<file path="src/rtl/serial_lsb_comparator_pkg.sv">
// -----------------------------------------------------------------------------
// serial_lsb_comparator_pkg
//   Shared definitions for the serial LSB-first magnitude comparator:
//   FSM state encoding, flag-vector layout and the one-hot flag constants
//   used by both the top level and the digit compare slice.
// -----------------------------------------------------------------------------
package serial_lsb_comparator_pkg;

    typedef enum logic [1:0] {
        ST_IDLE    = 2'd0,
        ST_COMPARE = 2'd1,
        ST_DONE    = 2'd2
    } state_t;

    // Bit positions of the individual result flags inside flags_t.
    localparam int FLG_GT    = 2;
    localparam int FLG_EQ    = 1;
    localparam int FLG_LT    = 0;
    localparam int NUM_FLAGS = 3;

    typedef logic [NUM_FLAGS-1:0] flags_t;

    localparam flags_t FLAGS_NONE = '0;
    localparam flags_t FLAGS_GT   = flags_t'(1) << FLG_GT;
    localparam flags_t FLAGS_EQ   = flags_t'(1) << FLG_EQ;
    localparam flags_t FLAGS_LT   = flags_t'(1) << FLG_LT;

endpackage

</file>
<file path="src/rtl/serial_lsb_comparator_digit_cmp.sv">
// -----------------------------------------------------------------------------
// serial_lsb_comparator_digit_cmp
//   Combinational compare of one DIGIT-bit slice of the operands. Because the
//   scan runs LSB -> MSB, any unequal digit simply overwrites the running
//   result; an equal digit passes the previous result through.
//
// Ports
//   prev_flags   in   3       running {gt,eq,lt} from less significant digits
//   digit_a      in   DIGIT   current digit of operand A
//   digit_b      in   DIGIT   current digit of operand B
//   msb_signed   in   1       this is the top digit of a two's-complement compare
//   next_flags   out  3       updated {gt,eq,lt}
// -----------------------------------------------------------------------------
module serial_lsb_comparator_digit_cmp
    import serial_lsb_comparator_pkg::*;
#(
    parameter int DIGIT = 1
) (
    input  flags_t           prev_flags,
    input  logic [DIGIT-1:0] digit_a,
    input  logic [DIGIT-1:0] digit_b,
    input  logic             msb_signed,
    output flags_t           next_flags
);

    logic sign_differs;

    assign sign_differs = msb_signed && (digit_a[DIGIT-1] != digit_b[DIGIT-1]);

    always_comb begin
        // NOTE: default assignment first, so every path writes next_flags and
        // no latch is inferred.
        next_flags = prev_flags;
        if (sign_differs) begin
            // A negative sign bit makes A the smaller operand, the opposite of
            // the unsigned sense. With equal sign bits the plain unsigned
            // compare of the digit is already correct.
            next_flags = digit_a[DIGIT-1] ? FLAGS_LT : FLAGS_GT;
        end else if (digit_a > digit_b) begin
            next_flags = FLAGS_GT;
        end else if (digit_a < digit_b) begin
            next_flags = FLAGS_LT;
        end
    end

endmodule

</file>
<file path="src/rtl/serial_lsb_comparator.sv">
// -----------------------------------------------------------------------------
// serial_lsb_comparator
//   Multi-cycle magnitude comparator. Operands are captured on a valid/ready
//   handshake, then scanned LSB -> MSB, DIGIT bits per cycle; more significant
//   digits override less significant ones. The result is held with outvalid
//   until the consumer raises inpready.
//
// Parameters
//   WIDTH   operand width in bits
//   DIGIT   bits compared per cycle (WIDTH must be a multiple of DIGIT)
//
// Ports
//   clk        in   1      rising-edge clock
//   rst_n      in   1      asynchronous active-low reset
//   inpvalid   in   1      operand request valid
//   outready   out  1      operands accepted (high only in IDLE)
//   inpa       in   WIDTH  operand A
//   inpb       in   WIDTH  operand B
//   inpsigned  in   1      1 = two's-complement compare, 0 = unsigned
//   outvalid   out  1      result valid (high only in DONE)
//   inpready   in   1      consumer accepts the result
//   outgt      out  1      A > B
//   outeq      out  1      A == B
//   outlt      out  1      A < B
// -----------------------------------------------------------------------------
module serial_lsb_comparator
    import serial_lsb_comparator_pkg::*;
#(
    parameter int WIDTH = 32,
    parameter int DIGIT = 1
) (
    input  logic             clk,
    input  logic             rst_n,
    input  logic             inpvalid,
    output logic             outready,
    input  logic [WIDTH-1:0] inpa,
    input  logic [WIDTH-1:0] inpb,
    input  logic             inpsigned,
    output logic             outvalid,
    input  logic             inpready,
    output logic             outgt,
    output logic             outeq,
    output logic             outlt
);

    localparam int NDIG = WIDTH / DIGIT;
    localparam int CW   = (NDIG > 1) ? $clog2(NDIG) : 1;
    localparam logic [CW-1:0] LAST = CW'(NDIG - 1);

    generate
        if ((DIGIT < 1) || (WIDTH % DIGIT != 0)) begin : g_bad_digit
            $error("serial_lsb_comparator: WIDTH must be a positive multiple of DIGIT");
        end
    endgenerate

    state_t           state;
    logic [CW-1:0]    count;
    logic [WIDTH-1:0] a_q;
    logic [WIDTH-1:0] b_q;
    logic             signed_q;
    flags_t           flags;
    flags_t           flags_next;
    logic             msb_signed;

    // The sign rule only applies to the digit holding bit WIDTH-1.
    assign msb_signed = signed_q && (count == LAST);

    serial_lsb_comparator_digit_cmp #(
        .DIGIT (DIGIT)
    ) u_digit_cmp (
        .prev_flags (flags),
        .digit_a    (a_q[DIGIT-1:0]),
        .digit_b    (b_q[DIGIT-1:0]),
        .msb_signed (msb_signed),
        .next_flags (flags_next)
    );

    // NOTE: all state uses non-blocking assignments so every register samples
    // the pre-edge values, independent of statement order.
    always_ff @(posedge clk or negedge rst_n) begin
        if (!rst_n) begin
            state    <= ST_IDLE;
            count    <= '0;
            // NOTE: the operand copies are reset along with the control state;
            // they are few flops and it keeps the datapath free of X after reset.
            a_q      <= '0;
            b_q      <= '0;
            signed_q <= 1'b0;
            flags    <= FLAGS_NONE;
            outvalid <= 1'b0;
            outready <= 1'b1;
        end else begin
            case (state)
                ST_IDLE: begin
                    if (inpvalid && outready) begin
                        a_q      <= inpa;
                        b_q      <= inpb;
                        signed_q <= inpsigned;
                        flags    <= FLAGS_EQ;
                        count    <= '0;
                        outready <= 1'b0;
                        state    <= ST_COMPARE;
                    end
                end

                ST_COMPARE: begin
                    flags <= flags_next;
                    // Shifting brings the next digit to the bottom, so the
                    // compare slice always looks at bits [DIGIT-1:0].
                    a_q   <= a_q >> DIGIT;
                    b_q   <= b_q >> DIGIT;
                    if (count == LAST) begin
                        outvalid <= 1'b1;
                        state    <= ST_DONE;
                    end else begin
                        count <= count + 1'b1;
                    end
                end

                ST_DONE: begin
                    if (inpready) begin
                        outvalid <= 1'b0;
                        outready <= 1'b1;
                        state    <= ST_IDLE;
                    end
                end

                default: begin
                    outvalid <= 1'b0;
                    outready <= 1'b1;
                    state    <= ST_IDLE;
                end
            endcase
        end
    end

    assign outgt = flags[FLG_GT];
    assign outeq = flags[FLG_EQ];
    assign outlt = flags[FLG_LT];

endmodule
</file>
<file path="config.mk">
export PLATFORM = ihp-sg13g2
export DESIGN_NAME = serial_lsb_comparator
export DESIGN_NICKNAME = d
export VERILOG_FILES = /design/src/rtl/serial_lsb_comparator_pkg.sv /design/src/rtl/serial_lsb_comparator_digit_cmp.sv /design/src/rtl/serial_lsb_comparator.sv
export SDC_FILE = /design/constraint.sdc
export NUM_CORES = 1
export LEC_CHECK = 0
export ABC_AREA = 0
export BUFFER_PORTS_ARGS = -buffer_cell sg13g2_buf_4
export CAP_MARGIN = 20
export CORE_MARGIN = 20
export CORE_UTILIZATION = 50
export CTS_CLUSTER_DIAMETER = 120
export DETAILED_ROUTE_END_ITERATION = 8
export MAX_ROUTING_LAYER = Metal4
export PLACE_DENSITY = 0.77
export RECOVER_POWER = 25
export SKIP_CTS_REPAIR_TIMING = 1
export SLEW_MARGIN = 20
export SYNTH_ARGS = -nofsm -noshare
export SYNTH_HDL_FRONTEND = slang
export SYNTH_SLANG_ARGS = --single-unit
</file>
<file path="constraint.sdc">
create_clock -name clk -period 1.2 [get_ports clk]
set_input_delay 0.12 -clock clk [delete_from_list [all_inputs] [get_ports clk]]
set_output_delay 0.12 -clock clk [all_outputs]
set_load 0.02 [all_outputs]
</file>
==> results by group, run 1 <==
Place
  • Setup slack after placement: 0.1094 ns
  • HPWL after detailed placement: 10050 µm
  • Number of placed cells counting well taps: 532
  • Buffers added on ports: 73
  • Final estimated routing congestion in global placement: between 0.6 and 0.7

Routing
  • Detail Route Antenna Nets: 0
  • Final routed wirelength across all metal layers: 13220 µm
  • Number of vias after detailed routing: ~3300
  • Residual DRC: 0
  • Post-detailed-route wirelength per cell: between 20 and 25 µm
  • Iteration-0 DRC Markers: 165
  • Number of iterations in the first detailed-routing pass: 4
  • Vias per inst: 5.665

Power
  • Maximum vdd ir drop: around 12 mV
  • Total power density per cell area: 1189 nW/µm²
  • Internal: ~8000 µW
  • Combinational Power Share: 32.9%
  • Switching power total: ~2900 µW
  • Switch share: 26.85%
  • Part of the total power dissipated in sequential elements: 51.9%
  • Static leakage: 0.3342 µW
  • Clock share of power: 15.3%

Yosys
  • Number of warning messages in the yosys log: 1
  • Sequential cell area fraction in the yosys report: 54.01%
  • Synthesized netlist cell count: between 400 and 500
  • Synth unique cells: 26
  • Syn_nets: 488
  • Post-synth design cell area: roughly 7000 µm²
  • Number of register bits inferred by synthesis: 77
  • Syn_area_per_cell: 16.67 µm²

Setup path
  • Capture point of the worst reg-to-reg path: a_q[22]
  • Required time of the worst setup path: 1.40 ns
  • Worst setup path start: state[0]
  • Worst r2r path cells: 6
  • Worst path arrival time: 1.31 ns
  • Worst r2r src: state[0]
  • Endpoint kind of the worst setup timing path: flip-flop
  • Highest-delay cell along the critical path: sg13g2_dfrbpq_1
  • Startpoint class of the critical path: flip-flop
  • Cell Chain, Critical Path: nor2b_2 -> buf_2 -> buf_1 -> and2_1 -> a21oi_1 -> a21oi_1
  • Maximum cell stage delay along the critical path: 0.25 ns
  • Maximum fanout count along the critical path: 8
  • Most common cell type on the critical path: sg13g2_a21oi_1
  • Register-to-register setup slack: approximately 0.096 ns
  • Worst Path Class, Setup: flip-flop to flip-flop

Run status
  • Result of the run: complete, but fails checks
  • Violations in the final reports: hold timing, fanout limit

Finish
  • Footprint of the multi-input gates: 2738 µm²
  • Filler Cells Inserted: 626
  • Sequential cell area: 3772 µm²
  • Post-synthesis to final-layout area growth: 32.06%
  • Antenna diode instance count: 0
  • Share of post-route cells with drive strength above 1: 19.73%
  • Non-filler instance count after layout: 588
  • Final #Nets: about 660

Clocking
  • TritonCTS clock tree: built
  • Master cell of the clock root buffer: sg13g2_buf_4
  • Number of buffers on the longest clock path: 2
  • Later-pin clock latency in the skew report: 0.33 ns
  • Clock-pin slew reported for the worst setup and hold paths after clock tree synthesis: 0.03 ns
  • Number of sinks handled by clock tree synthesis: 77
  • Count of H-tree levels built during CTS: 4
  • Num CTS Buffers: 17

Worst hold path
  • Worst Hold Class: input port to flip-flop
  • Min-Delay Startpoint: inpa[2]
  • WHS Path Cells: 3
  • Hold Crit Endpoint: a_q[2]

STA
  • Sum of negative setup slack: 0 ns
  • Setup repair after global routing missed its margin: false
  • Final critical-path setup slack: 0.09611 ns
  • Setup violations, final: 0
  • Worst clock skew on the final layout: approximately 0.005 ns
  • Worst slew pin tran: 0.2215 ns
  • Final hold violations: 4
  • Worst rel slew slack: 91.17%
  • Final worst hold slack: -0.002925 ns
  • Final Max Slew Viols: 0
  • Pins over their fanout limit: 1
  • Fmax: just over 0.9 GHz
  • Minimum period implied by the final worst setup slack: 1.104 ns
  • Post-route clock period utilization: between 90% and 100%

GRT
  • Number of antenna violations at the first check in global routing: 0
  • Aggregate global routing overflow: 0
  • All-layer global routing usage: 10.19%
  • Via count of the first global-routing pass: about 3500
  • Pin count of the biggest net entering global routing: 17
  • Wire length of the first global-routing pass: 21100 µm

Floorplanning
  • Die area: between 20000 and 30000 µm²
  • Core region area: 13340 µm²
  • Effective utilization at floorplan: 52.37%
  • Top-level port count: 74
  • Row count: 30
  • Well-Tap Cells: 0
  • Die Span X: approximately 160 µm
  • Chip height: about 160 µm

Run
  • Max-capacitance violation count: 0
[worst max path at each step]
stage / end / cells past startpoint
final: a_q[22] / 6
after floorplan: b_q[0] / 6
after CTS: a_q[22] / 5
after global routing: a_q[22] / 6
after detailed placement: a_q[22] / 5
after global placement: a_q[19] / 5
[critical path: cells and delay by family (launching register included)]
kind                   cells  cell delay (ns)
and+or+nand+nor            2             0.29
DFF                        1             0.25
buffers and inverters      2             0.31
AOI/OAI and AO/OA          2             0.13
[metrics by stage]
stage / util, % / hold WS, ns / power [µW] / area [µm²]
floorplan: - / 0.2156 / 8341 / 6984
global placement: 61.77 / 0.2885 / 9084 / 8237
detailed placement: 61.77 / 0.2925 / 9237 / 8237
CTS: 64.83 / -0.05050 / 10930 / 8646
global route: 69.16 / 0.0003192 / 11650 / 9223
finish: 69.16 / -0.002925 / 10970 / 9223
[synthesized netlist by cell type]
library cell	count	area, µm²
sg13g2_nor2b_2	1	12.70
sg13g2_nor2_2	1	10.89
sg13g2_and4_1	2	29.03
sg13g2_nand3_1	3	27.22
sg13g2_a221oi_1	2	29.03
sg13g2_xnor2_1	1	14.52
sg13g2_buf_2	12	108.9
sg13g2_buf_1	4	29.03
sg13g2_a21oi_2	1	14.52
sg13g2_xor2_1	1	14.52
sg13g2_or2_1	2	18.14
sg13g2_nor2_1	68	493.5
sg13g2_mux2_1	5	90.72
sg13g2_buf_8	12	283.0
sg13g2_nand2b_2	1	14.52
sg13g2_o21ai_1	12	108.9
sg13g2_nor2b_1	2	18.14
sg13g2_dfrbpq_1	77	3772
sg13g2_and2_1	60	544.3
sg13g2_a21oi_1	126	1143
sg13g2_a22oi_1	3	32.55
sg13g2_nand2_1	10	72.58
sg13g2_nand2b_1	2	18.14
sg13g2_a21o_1	2	25.40
sg13g2_inv_1	8	43.55
sg13g2_buf_4	1	14.52
[power by group through the flow]
stage,logic [µW],registers [µW],clock network [µW]
3_5_place_dp,3520,5710,0
2_1_floorplan,2740,5610,0
4_1_cts,3540,5690,1710
3_3_place_gp,3390,5690,0
6_report,3610,5690,1680
5_1_grt,4070,5780,1800
[flip-flops by register name, indices dropped and copies added, names as in the netlist]
signal    cells
outvalid      1
a_q          32
outready      1
flags         3
b_q          32
count         5
state         2
signed_q      1
[layer usage]
metal   global-route usage (%)  vias to the layer above  wire [µm]  share of wire [%]
Metal1                       -                     1810          -                  -
Metal2                   19.46                     1471       7674                 58
Metal3                   10.91                       50       5347                 40
Metal4                       0                        0        199                1.5
Metal5                       -                        -          0                  0
[layout make-up]
cell class | instances | area share (%)
clock buffers | 17 | 4.249
clock inverters | 3 | 0.1771
inverters | 8 | 0.4722
multi-input cells | 305 | 29.69
flip-flops and latches | 77 | 40.90
repair buffers | 178 | 24.51
[cell usage in the layout (no fill, tap or decap)]
cell type,synthesis,layout
sg13g2_nand2b_2,1,2
sg13g2_a21o_1,2,2
sg13g2_xor2_1,1,1
sg13g2_and2_1,60,60
sg13g2_and4_1,2,2
sg13g2_inv_1,8,11
sg13g2_a21oi_2,1,1
sg13g2_mux2_1,5,5
sg13g2_xnor2_1,1,1
sg13g2_dlygate4sd3_1,0,36
sg13g2_nand3_1,3,3
sg13g2_nor2b_1,2,2
sg13g2_buf_2,12,14
sg13g2_a21oi_1,126,126
sg13g2_or2_1,2,2
sg13g2_nand2b_1,2,1
sg13g2_nand2_1,10,10
sg13g2_o21ai_1,12,12
sg13g2_buf_4,1,77
sg13g2_a22oi_1,3,3
sg13g2_nor2_1,68,68
sg13g2_buf_8,12,20
sg13g2_a221oi_1,2,2
sg13g2_dfrbpq_1,77,77
sg13g2_buf_1,4,48
sg13g2_nor2_2,1,1
sg13g2_nor2b_2,1,1
[logic make-up (layout without fill, tap and decap cells)]
kind of cell	count (synthesis)	after routing	synth area share, %
AO/OA/AOI/OAI	146	146	19.38
XOR/XNOR	2	2	0.4157
AND/OR/NAND/NOR	152	152	18.03
buffers and inverters	37	206	6.859
flip-flops	77	77	54.01
multiplexers	5	5	1.299
No activity file was read; power rests on OpenSTA's default activity.
==> run 2, diff against run 1 <==
--- a/config.mk
+++ b/config.mk
@@ -8,12 +8,14 @@
 export ABC_AREA = 0
 export BUFFER_PORTS_ARGS = -buffer_cell sg13g2_buf_4
 export CAP_MARGIN = 20
+export CELL_PAD_IN_SITES_DETAIL_PLACEMENT = 2
+export CELL_PAD_IN_SITES_GLOBAL_PLACEMENT = 2
 export CORE_MARGIN = 20
-export CORE_UTILIZATION = 50
+export CORE_UTILIZATION = 37
 export CTS_CLUSTER_DIAMETER = 120
 export DETAILED_ROUTE_END_ITERATION = 8
 export MAX_ROUTING_LAYER = Metal4
-export PLACE_DENSITY = 0.77
+export PLACE_DENSITY = 0.84
 export RECOVER_POWER = 25
 export SKIP_CTS_REPAIR_TIMING = 1
 export SLEW_MARGIN = 20
==> results by group, run 2 (same netlist as run 1, synthesis figures left out) <==
Floorplanning
  • Well-Tap Cells: 0 (unchanged)
  • Die Span X: 177.4 µm (+12%)
  • Die area: 31470 µm² (+26%)
  • Chip height: 177.4 µm (+12%)
  • Core region area: 18100 µm² (+36%)
  • Effective utilization at floorplan: 38.59% (-14 points)
  • Row count: 35 (+17%)
  • Top-level port count: 74 (unchanged)

Finish
  • Antenna diode instance count: 0 (unchanged)
  • Most common cell after layout, fill and taps aside: sg13g2_a21oi_1
  • Final std cell area, no fill: 9395 µm² (+1.9%)
  • Filler Cells Inserted: 1128 (+80%)
  • Share of post-route cells with drive strength above 1: 19.63% (-0.094 points)
  • Final #Nets: 669 (+2.0%)
  • Most used cells in the layout excluding fill and tap cells: sg13g2_a21oi_1, sg13g2_dfrbpq_1, sg13g2_buf_4, sg13g2_nor2_1, sg13g2_and2_1
  • Post-synthesis to final-layout area growth: 34.53%
  • Biggest registers after layout: a_q (32), b_q (32), count (5)
  • Final Util: 51.91% (-17 points)

GRT
  • Via count of the first global-routing pass: 3776 (+8.3%)
  • Wire length of the first global-routing pass: 24490 µm (+16%)
  • All-layer global routing usage: 9.590% (-0.60 points)
  • Pin count of the biggest net entering global routing: 17 (unchanged)
  • Number of antenna violations at the first check in global routing: 0 (unchanged)
  • Aggregate global routing overflow: 0 (unchanged)

Power
  • Part of the total power dissipated in sequential elements: 50.8% (-1.1 points)
  • Clock share of power: 15.1% (-0.2 points)
  • Internal: 8032 µW (+0.12%)
  • Switch share: 28.91% (+2.1 points)
  • Static leakage: 0.6073 µW (+82%)
  • Maximum vdd ir drop: 14.39 mV (+19%)
  • Combinational Power Share: 34.1% (+1.2 points)
  • Switching power total: 3266 µW (+11%)
  • Total power density per cell area: 1203 nW/µm² (+1.1%)

Clocking
  • TritonCTS clock tree: built
  • Clock-pin slew reported for the worst setup and hold paths after clock tree synthesis: 0.04 ns (about the same)
  • Number of buffers on the longest clock path: 2 (unchanged)
  • Number of sinks handled by clock tree synthesis: 77 (unchanged)
  • Master cell of the clock root buffer: sg13g2_buf_4
  • Num CTS Buffers: 17 (unchanged)
  • Later-pin clock latency in the skew report: 0.34 ns (about the same)
  • Count of H-tree levels built during CTS: 4 (unchanged)

Routing
  • Number of vias after detailed routing: 3565 (+7.0%)
  • Iteration-0 DRC Markers: 161 (-2.4%)
  • Number of iterations in the first detailed-routing pass: 4 (unchanged)
  • Residual DRC: 0 (unchanged)
  • Post-detailed-route wirelength per cell: 29.38 µm (+31%)
  • Vias per inst: 5.932 (+4.7%)
  • Detail Route Antenna Nets: 0 (unchanged)
  • Final routed wirelength across all metal layers: 17660 µm (+34%)

STA
  • Pins over their fanout limit: 1 (unchanged)
  • Final critical-path setup slack: 0.04758 ns (-0.04853 ns)
  • Worst rel slew slack: 89.88% (-1.3 points)
  • Worst clock skew on the final layout: 0.007405 ns (+0.002514 ns)
  • Fmax: 0.8677 GHz (-4.2%)
  • Minimum period implied by the final worst setup slack: 1.152 ns (+0.04853 ns)
  • Final Max Slew Viols: 0 (unchanged)
  • Post-route clock period utilization: 96.04% (+4.0 points)
  • Worst slew pin tran: 0.2536 ns (+0.03213 ns)
  • Setup violations, final: 0 (unchanged)
  • Final hold violations: 0 (-4)

Setup path
  • Capturing element of the worst setup path: a_q[20]
  • Required time of the worst setup path: 1.39 ns (about the same)
  • Endpoint kind of the worst setup timing path: flip-flop
  • Highest-delay cell along the critical path: sg13g2_dfrbpq_2
  • Register-to-register setup slack: 0.05 ns (-0.05 ns)
  • Maximum fanout count along the critical path: 8 (unchanged)
  • Most common cell type on the critical path: sg13g2_a21oi_1
  • Cell type group with the largest total delay on the critical path: simple AND/OR/NAND/NOR gates
  • Worst r2r src: state[0]
  • Worst r2r path cells: 6 (unchanged)
  • Levels on crit path: 6 (unchanged)
  • Worst Path Class, Setup: flip-flop to flip-flop
  • Worst path arrival time: 1.34 ns (+0.03 ns)
  • Worst setup path start: state[0]
  • Number of buffer and inverter stages on the critical path: 2 (unchanged)
  • Capture point of the worst reg-to-reg path: a_q[20]
  • Maximum cell stage delay along the critical path: 0.22 ns (-0.03 ns)
  • Cell Chain, Critical Path: nor2b_2 -> buf_8 -> buf_1 -> and2_1 -> a21oi_1 -> a21oi_1
  • Startpoint class of the critical path: flip-flop

Place
  • HPWL after detailed placement: 12010 µm (+19%)
  • Setup slack after placement: 0.07367 ns (-0.03577 ns)
  • Placed instance area: 8225 µm² (-0.15%)
  • Final estimated routing congestion in global placement: 0.6311 (+0.73%)
  • Buffers added on ports: 73 (unchanged)

Worst hold path
  • Worst Hold Class: input port to flip-flop
  • Min-Delay Startpoint: inpa[7]

Run status
  • Violations in the final reports: fanout limit
  • Result of the run: complete, but fails checks

Run
  • Max-capacitance violation count: 0 (unchanged)
==> run 2: layer usage <==
layer	GRT usage [%]	share of wire, %	wire [µm]
Metal5	-	0	0
Metal4	0	2.4	419
Metal3	10.33	38	6747
Metal2	18.21	59	10490
==> run 2: area by class of cell <==
cell class              count  area, µm²  share of cell area (%)
repair buffers            191       2437                   25.94
clock inverters             3      16.33                  0.1738
inverters                   8      43.55                  0.4635
flip-flops and latches     77       3774                   40.17
clock buffers              17      391.9                   4.171
multi-input cells         305       2732                   29.08
==> run 2: through the flow <==
stage | setup TNS, ns | total power, µW | hold WS, ns | std cells
finish | 0 | 11300 | 0.001428 | 601
global route | -0.1315 | 12040 | -0.002996 | 601
CTS | 0 | 11150 | -0.05340 | 553
detailed placement | 0 | 9388 | 0.2960 | 533
global placement | 0 | 9134 | 0.2905 | 533
floorplan | 0 | 8341 | 0.2156 | 419
==> run 2: how the worst min path moves through the flow <==
| stage | cells past startpoint | to | slack, ns |
|---|---|---|---|
| floorplan | 0 | a_q[0] | 0.22 |
| global placement | 2 | a_q[11] | 0.29 |
| detailed placement | 2 | b_q[15] | 0.30 |
| CTS | 3 | b_q[31] | -0.05 |
| global route | 3 | a_q[7] | -0.003 |
| finish | 3 | a_q[7] | 0.001 |
==> run 2: power by group through the flow <==
stage	Combinational, µW	Clock [µW]	Sequential [µW]
3_3_place_gp	3440	0	5690
4_1_cts	3690	1740	5730
5_1_grt	4340	1870	5840
6_report	3850	1710	5740
3_5_place_dp	3640	0	5750
2_1_floorplan	2740	0	5610
==> run 2: worst min-delay path, cell delays in order <==
cell,delay [ns]
sg13g2_buf_4,0.06
sg13g2_a21oi_1,0.06
sg13g2_a21oi_1,0.06
